File: src/rtl/rx_frame_pkg.sv
// Shared frame layout constants and types for the receive-side frame buffer.
package rx_frame_pkg;

    localparam int FRAME_W   = 10;
    localparam int START_IDX = 0;
    localparam int STOP_IDX  = 9;
    localparam int DATA_LSB  = 1;
    localparam int DATA_W    = 8;

    typedef logic [FRAME_W-1:0] frame_t;
    typedef logic [DATA_W-1:0]  payload_t;

endpackage

File: src/rtl/rx_frame_buffer_fifo.sv
// Show-ahead synchronous FIFO: registered head output, simultaneous push/pop,
// and a drop indication when a push meets a full FIFO with no pop.
module sync_fifo #(
    parameter int DEPTH  = 8,
    parameter int DATA_W = 8
) (
    input  logic                       clk,
    input  logic                       reset_n,
    input  logic                       push,
    input  logic                       pop,
    input  logic [DATA_W-1:0]          wr_data,
    output logic [DATA_W-1:0]          rd_data,
    output logic                       empty,
    output logic                       full,
    output logic [$clog2(DEPTH):0]     count,
    output logic                       drop
);

    localparam int AW = $clog2(DEPTH);
    localparam int CW = AW + 1;

    logic [DATA_W-1:0] mem [DEPTH];
    logic [AW-1:0]     wr_ptr_reg, rd_ptr_reg, rd_ptr_next;
    logic [CW-1:0]     count_reg, count_next;
    logic [DATA_W-1:0] head_reg, head_next;
    logic              do_push, do_pop;

    assign empty   = (count_reg == '0);
    assign full    = (count_reg == CW'(DEPTH));
    assign do_pop  = pop & ~empty;
    // A full FIFO still accepts a push when a pop frees the head slot this cycle.
    assign do_push = push & (~full | do_pop);
    assign drop    = push & full & ~do_pop;

    assign rd_ptr_next = rd_ptr_reg + AW'(do_pop);
    assign count_next  = count_reg + CW'(do_push) - CW'(do_pop);

    // Head register looks ahead; bypass the write when it lands on the new head.
    always_comb begin
        head_next = mem[rd_ptr_next];
        if (do_push && (wr_ptr_reg == rd_ptr_next))
            head_next = wr_data;
    end

    always_ff @(posedge clk) begin
        if (do_push)
            mem[wr_ptr_reg] <= wr_data;
    end

    always_ff @(posedge clk or negedge reset_n) begin
        if (!reset_n) begin
            wr_ptr_reg <= '0;
            rd_ptr_reg <= '0;
            count_reg  <= '0;
            head_reg   <= '0;
        end else begin
            wr_ptr_reg <= wr_ptr_reg + AW'(do_push);
            rd_ptr_reg <= rd_ptr_next;
            count_reg  <= count_next;
            head_reg   <= head_next;
        end
    end

    assign rd_data = head_reg;
    assign count   = count_reg;

endmodule

File: src/rtl/rx_frame_buffer.sv
// Receive frame buffer: edge-detects frame/read strobes, optionally validates
// start/stop bits (RX_FRAME_CHECK_EN), and queues payloads in a show-ahead FIFO.
module rx_frame_buffer import rx_frame_pkg::*; #(
    parameter int DEPTH   = 8,
    parameter int DATA_W  = 8,
    parameter int FRAME_W = 10
) (
    input  logic                    clk,
    input  logic                    reset_n,
    input  logic                    char_received,
    input  logic [FRAME_W-1:0]      frame_in,
    input  logic                    rd_req,
    input  logic                    clear_flags,
    output logic [DATA_W-1:0]       rd_data,
    output logic                    rd_valid,
    output logic                    full,
    output logic [$clog2(DEPTH):0]  count,
    output logic                    overflow,
    output logic [7:0]              frame_err_cnt
);

    logic cr_q, rq_q;
    logic push_ev, pop_ev;
    logic frame_ok, accept;
    logic empty, drop;
    logic overflow_reg;

    // Edge registers reset high so inputs already asserted at release are ignored.
    always_ff @(posedge clk or negedge reset_n) begin
        if (!reset_n) begin
            cr_q <= 1'b1;
            rq_q <= 1'b1;
        end else begin
            cr_q <= char_received;
            rq_q <= rd_req;
        end
    end

    assign push_ev = char_received & ~cr_q;
    assign pop_ev  = rd_req & ~rq_q;

`ifdef RX_FRAME_CHECK_EN
    logic [7:0] err_cnt_reg;

    assign frame_ok = ~frame_in[START_IDX] & frame_in[STOP_IDX];

    always_ff @(posedge clk or negedge reset_n) begin
        if (!reset_n)
            err_cnt_reg <= '0;
        else if (clear_flags)
            err_cnt_reg <= '0;
        else if (push_ev && !frame_ok && (err_cnt_reg != 8'hFF))
            err_cnt_reg <= err_cnt_reg + 8'd1;
    end

    assign frame_err_cnt = err_cnt_reg;
`else
    logic unused_frame_bits;

    assign unused_frame_bits = frame_in[START_IDX] ^ frame_in[STOP_IDX];
    assign frame_ok          = 1'b1;
    assign frame_err_cnt     = 8'd0;
`endif

    assign accept = push_ev & frame_ok;

    sync_fifo #(
        .DEPTH  (DEPTH),
        .DATA_W (DATA_W)
    ) u_fifo (
        .clk     (clk),
        .reset_n (reset_n),
        .push    (accept),
        .pop     (pop_ev),
        .wr_data (frame_in[DATA_LSB +: DATA_W]),
        .rd_data (rd_data),
        .empty   (empty),
        .full    (full),
        .count   (count),
        .drop    (drop)
    );

    // Clear wins over a same-cycle overflow.
    always_ff @(posedge clk or negedge reset_n) begin
        if (!reset_n)
            overflow_reg <= 1'b0;
        else if (clear_flags)
            overflow_reg <= 1'b0;
        else if (drop)
            overflow_reg <= 1'b1;
    end

    assign overflow = overflow_reg;
    assign rd_valid = ~empty;

endmodule

File: config.mk
export PLATFORM = ihp-sg13g2
export DESIGN_NAME = rx_frame_buffer
export DESIGN_NICKNAME = d
export VERILOG_FILES = /design/src/rtl/rx_frame_pkg.sv /design/src/rtl/rx_frame_buffer_fifo.sv /design/src/rtl/rx_frame_buffer.sv
export SDC_FILE = /design/constraint.sdc
export NUM_CORES = 1
export LEC_CHECK = 0
export BUFFER_PORTS_ARGS = -buffer_cell sg13g2_buf_2
export CAP_MARGIN = 0
export CORE_MARGIN = 20
export CORE_UTILIZATION = 55
export CTS_BUF_LIST = sg13g2_buf_4 sg13g2_buf_8
export DETAILED_ROUTE_END_ITERATION = 12
export GPL_TIMING_DRIVEN = 1
export MAX_ROUTING_LAYER = Metal4
export PLACE_DENSITY_LB_ADDON = 0.12
export SLEW_MARGIN = 20
export SYNTH_ARGS = -nofsm -noshare
export SYNTH_HDL_FRONTEND = slang
export SYNTH_SLANG_ARGS = --single-unit
File: constraint.sdc
create_clock -name clk -period 1.55 [get_ports clk]
set_input_delay 0.155 -clock clk [delete_from_list [all_inputs] [get_ports clk]]
set_output_delay 0.155 -clock clk [all_outputs]
set_load 0.01 [all_outputs]
==> results of run 1 <==
-- timing repair --
item | in CTS | in global routing
setup endpoints to repair | 0 | 13
hold endpoints to repair | 3 | 2
resized for setup | 0 | 3
setup buffers | 0 | 5
hold buffers | 3 | 2
-- synth_stat cells (2+ instances only) --
cell type / count / share of area (%)
xnor2_1: 6 / 1.1
o21ai_1: 3 / 0.34
dfrbpq_1: 85 / 52
buf_4: 13 / 2.3
nor3_1: 8 / 0.90
a21oi_1: 3 / 0.34
nor2b_1: 4 / 0.45
nor2_1: 8 / 0.72
and2_1: 4 / 0.45
buf_8: 3 / 0.88
nand2_1: 7 / 0.63
a21oi_2: 3 / 0.54
buf_2: 11 / 1.2
inv_1: 8 / 0.54
and3_1: 2 / 0.31
mux2_1: 96 / 22
buf_1: 12 / 1.1
mux4_1: 24 / 11
nand4_1: 2 / 0.27
xor2_1: 2 / 0.36
nand3_1: 5 / 0.56
nand2b_1: 3 / 0.34
-- cell type report --
class,count,area [sq um]
Fill cell,671,4852
Sequential cell,85,4166
Multi-Input combinational cell,188,3357
Timing Repair Buffer,82,771.1
Tie cell,72,522.5
Clock buffer,17,391.9
Clock inverter,11,59.88
Inverter,9,54.43
-- kinds of logic (layout without fill, tap and decap cells) --
group,Yosys count,after routing,synth area share [%]
multiplexers,120,120,32.87
flip-flops,85,85,51.53
AND/OR/NAND/NOR,49,49,5.703
buffers and inverters,49,119,6.758
AO/OA/AOI/OAI,11,11,1.526
XOR/XNOR,8,8,1.437
other,2,72,0.1796
-- per-layer routing --
layer | wire length [um] | track usage (%)
Metal5 | 0 | -
Metal4 | 55 | 0
Metal3 | 5796 | 11.52
Metal2 | 6963 | 17.22
-- critical path: stages, from the launching register on --
cell and delay [ns]:
dfrbpq_1 0.25, nor4_2 0.10, buf_1 0.08, buf_1 0.07
nor3_1 0.17, a22oi_1 0.09, a221oi_1 0.20, buf_2 0.18
mux2_1 0.18
-- report_power, final --
| group | switching, mW | internal [mW] |
|---|---|---|
| logic | 1.05 | 1.95 |
| registers | 0.435 | 4.42 |
| clock network | 0.573 | 0.799 |
-- placed cells by master (no fill, tap or decap), drive strengths merged, types with 7 or more instances in the layout --
cell,count
tiehi,64
nand2,7
nor2,8
buf,94
nor3,9
tielo,8
dfrbpq,85
inv,20
mux2,96
mux4,24
-- metrics by stage --
stage	total power [mW]	instances
6_report	9.227	464
5_1_grt	9.663	464
3_5_place_dp	7.859	426
2_1_floorplan	7.314	394
4_1_cts	9.256	457
3_3_place_gp	7.747	426
-- path summary, 6_finish.rpt --
kind | slack [ns] | endpoint | start | cells after the start
worst max-delay path | 0.12 | u_fifo.rd_data[7] | u_fifo.count[3] | 8
worst min-delay path | 0.02 | u_fifo.rd_data[0] | frame_in[1] | 2
worst max register to register | 0.12 | u_fifo.rd_data[7] | u_fifo.count[3] | 8
worst min register to register | 0.32 | overflow | overflow | 2
max in group asynchronous | 1.20 | u_fifo.rd_data[2] | reset_n | 2
min in group asynchronous | 0.04 | u_fifo.rd_ptr_reg[1] | reset_n | 1
==> metrics.txt, run 1 <==
die area 25,990 sq um; post-synth cell types 34; nature of the critical path endpoint flip-flop; Startpoint Class flip-flop; number of setup violations in the final report 0; Clock Latency Late Sink 0.33 ns; Final Net Count 470; per-instance average area after synthesis 24.94 sq um; tap cell count 0; number of buffers on the longest clock path 2; count of nets left with antenna violations after detail routing 0; Mapped Area 8081 sq um; fmax 697.7 MHz; gr ovfl total 0; maximum capacitance violations 0; pre-CTS setup slack 0.04110 ns; Buffers on Ports 27; Iteration-0 DRC Markers 111; failing checks max-fanout violations; Worst Path Arrival 1.65 ns; die boundary height 161.2 um; run status complete, but fails checks; H-tree depth 4; share of synthesized area occupied by flip-flops and latches 51.53%; VDD IR-drop max 13,780 uV; Post-Synthesis Cells 324; number of rows in the core area 31; number of pins exceeding their max-slew limit in the final report 0; Die Width 161.2 um; routed wire length per instance 27.62 um; data required time of the worst path 1.77 ns; area grow syn2layout 15.36%; Primary FF master, synth dfrbpq_1; Power Density 989.7 nW/um^2; RSZ-0062 raised after global routing false; Worst Tran Pin Value 0.3798 ns; final sum of negative setup slack 0 ns; slew margin rel. 84.85%; count of inserted antenna diode cells 0; number of max-fanout violations in the final report 1; largest net degree at the start of global routing 17; area of the placeable core 14,170 sq um; GRT Total Usage 9.760%; I/O Pins 38; vias in the first global route 2,942; type of the worst min-delay path in -> reg; highest fanout seen on the critical path 7; fin area 9322 sq um; clock root cell buf_4; fraction of final layout cells with drive strength greater than 1 14.01%; Synth Warn # 1; static leakage 362.8 nW; crit share post-route 92.47%; DR pass1 iterations 4; half-perimeter wire length after detailed placement 9534 um; antenna violations before repair 0; placer congestion estimate 0.6088; WS Path Type reg -> reg; Post-DP Area 8747 sq um; FF+latch count, synth 85; hold_ws 0.01720 ns; final core utilization 65.77%; Final Skew 0.003534 ns; # DRC 0; total routed wirelength 12,810 um; final worst setup slack 0.1167 ns; detailed-route via count 2,650; starting density of the core 57.01%; min Tclk post-route 1.433 ns; number of buffers created by CTS 17; flip-flop count of the largest register after layout 64; first-pass GRT wire length 20,260 um; number of vias per cell 5.711; Num Clock Sinks 85; clock transition time at the flip-flop clock pins of the worst setup and hold paths 0.03 ns; clock tree from TritonCTS done; number of hold violations in the final report 0
(Power assumes the default switching activity.)
==> run 2, diff against run 1 <==
- CORE_MARGIN: 20 -> 22
- PLACE_DENSITY: default -> 0.85
- PLACE_DENSITY_LB_ADDON: 0.12 -> default
- clock period: 1.55 -> 1.5 ns (I/O delays scaled with it)
==> metrics.txt, run 2 (synthesis gave the netlist of run 1 again) <==
min Tclk post-route 1.421 ns; slew margin rel. 89.57%; Power Density 1025 nW/um^2; total routed wirelength 13,440 um; post-layout total power 9.606 mW; type of the worst min-delay path in -> async; clock tree from TritonCTS done; Worst Tran Pin Value 0.2615 ns; clock root cell buf_4; count of nets left with antenna violations after detail routing 0; number of buffers created by CTS 17; detailed-route via count 2,780; net switching share of the total power 22.83%; multi-input logic area 3364 sq um; proportion of power drawn by flip-flops and latches 52.5%; VDD IR-drop max 8254 uV; Num Clock Sinks 85; first-pass GRT wire length 20,910 um; fraction of final layout cells with drive strength greater than 1 15.40%; Clock Latency Late Sink 0.35 ns; number of pins exceeding their max-slew limit in the final report 0; Iteration-0 DRC Markers 91; gr ovfl total 0; internal power 7.413 mW; relative contribution of combinational cells to total power 32.7%; data required time of the worst path 1.73 ns; number of buffers on the longest clock path 2; routed wire length per instance 29.16 um; flop2flop setup slack 0.08 ns; nature of the critical path endpoint flip-flop; tap cell count 0; Final Net Count 467; fin area 9373 sq um; Buffers on Ports 27; largest net degree at the start of global routing 17; most common cell after layout, fill and taps aside mux2_1; fmax 703.7 MHz; fraction of power consumed by the clock network 14.8%; area of the placeable core 14,170 sq um; pre-CTS setup slack 0.1045 ns; die boundary height 165.2 um; Startpoint Class flip-flop; number of fillers in the final layout 621; half-perimeter wire length after detailed placement 9744 um; WS Path Type reg -> reg; # DRC 0; clock transition time at the flip-flop clock pins of the worst setup and hold paths 0.04 ns; highest fanout seen on the critical path 8; maximum capacitance violations 0; I/O Pins 38; Post-DP Area 8756 sq um; vias in the first global route 2,966; static leakage 369.4 nW; switching component of the power 2.193 mW; number of vias per cell 6.030; number of max-fanout violations in the final report 1; flip-flop count of the largest register after layout 64; number of rows in the core area 31; starting density of the core 57.01%; GRT Total Usage 9.801%; crit share post-route 94.74%; Die Width 165.2 um; placer congestion estimate 0.6013; run status complete, but fails checks; die area 27,300 sq um; number of setup violations in the final report 0; H-tree depth 4; Sequential cell area 4164 sq um; number of hold violations in the final report 0; commonest cells after routing, fill and taps aside mux2_1 (96), dfrbpq_1 (85), tiehi (64), buf_2 (34), buf_1 (26); count of inserted antenna diode cells 0; Worst Path Arrival 1.65 ns; Final Skew 0.01138 ns; area grow syn2layout 15.99%; final sum of negative setup slack 0 ns; final worst setup slack 0.07888 ns; antenna violations before repair 0; DR pass1 iterations 4; failing checks max-fanout violations
[run 2: power by group through the flow]
| stage | Combinational [mW] | Sequential (mW) | Clock [mW] |
|---|---|---|---|
| after floorplan | 2.66 | 4.90 | 0 |
| after global placement | 2.99 | 5.01 | 0 |
| after detailed placement | 3.10 | 5.07 | 0 |
| after CTS | 3.14 | 5.04 | 1.44 |
| after global routing | 3.36 | 5.13 | 1.55 |
| final | 3.14 | 5.04 | 1.42 |
[run 2: what timing repair did]
action / CTS / global route
setup endpoints to repair: 0 / 15
endpoints found under the hold margin: 7 / 3
resized for setup: 0 / 4
setup buffers: 0 / 1
hold buffers: 7 / 2
[run 2: metrics by stage]
| stage | hold WS (ns) | util (%) | std cells |
|---|---|---|---|
| 4_1_cts | 0.001276 | 65.77 | 458 |
| 5_1_grt | 0.001509 | 66.13 | 461 |
| 3_5_place_dp | 0.2885 | 61.78 | 423 |
| 2_1_floorplan | 0.2008 | - | 394 |
| 3_3_place_gp | 0.2713 | 61.78 | 423 |
| 6_report | 0.03093 | 66.13 | 461 |
[run 2: cell type report]
type | instances | area share (%)
sequential | 85 | 44.43
clock buffer | 17 | 4.181
timing repair buffer | 79 | 8.711
tie | 72 | 5.575
inverter | 9 | 0.5807
clock inverter | 11 | 0.6388
multi-input combinational | 188 | 35.89
[run 2: worst max-delay path, stage by stage (launching register included)]
cell	delay, ns
dfrbpq_1	0.22
nor4_2	0.26
inv_4	0.10
a21oi_2	0.11
o21ai_1	0.10
a221oi_1	0.14
buf_4	0.19
mux2_1	0.19
[run 2: metal layers]
metal   vias to the layer above  routed length (um)  part of all wire, %  global-route usage [%]
Metal1                     1446                   -                    -                       -
Metal2                     1267                7507                   56                   18.43
Metal3                       67                5430                   40                   10.42
Metal4                        0                 504                  3.7                  0.3577
Metal5                        -                   0                    0                       -
[run 2: path summary, 6_finish.rpt]
check | start | to | cells after the start
worst max register to register | u_fifo.count[0] | u_fifo.rd_data[2] | 7
worst min register to register | u_fifo.mem[7][6] | u_fifo.mem[7][6] | 1
min in group clk | frame_in[2] | u_fifo.mem[1][1] | 2
max in group asynchronous | reset_n | u_fifo.rd_data[3] | 2
worst max-delay path | u_fifo.count[0] | u_fifo.rd_data[2] | 7
worst min-delay path | reset_n | u_fifo.count[3] | 1
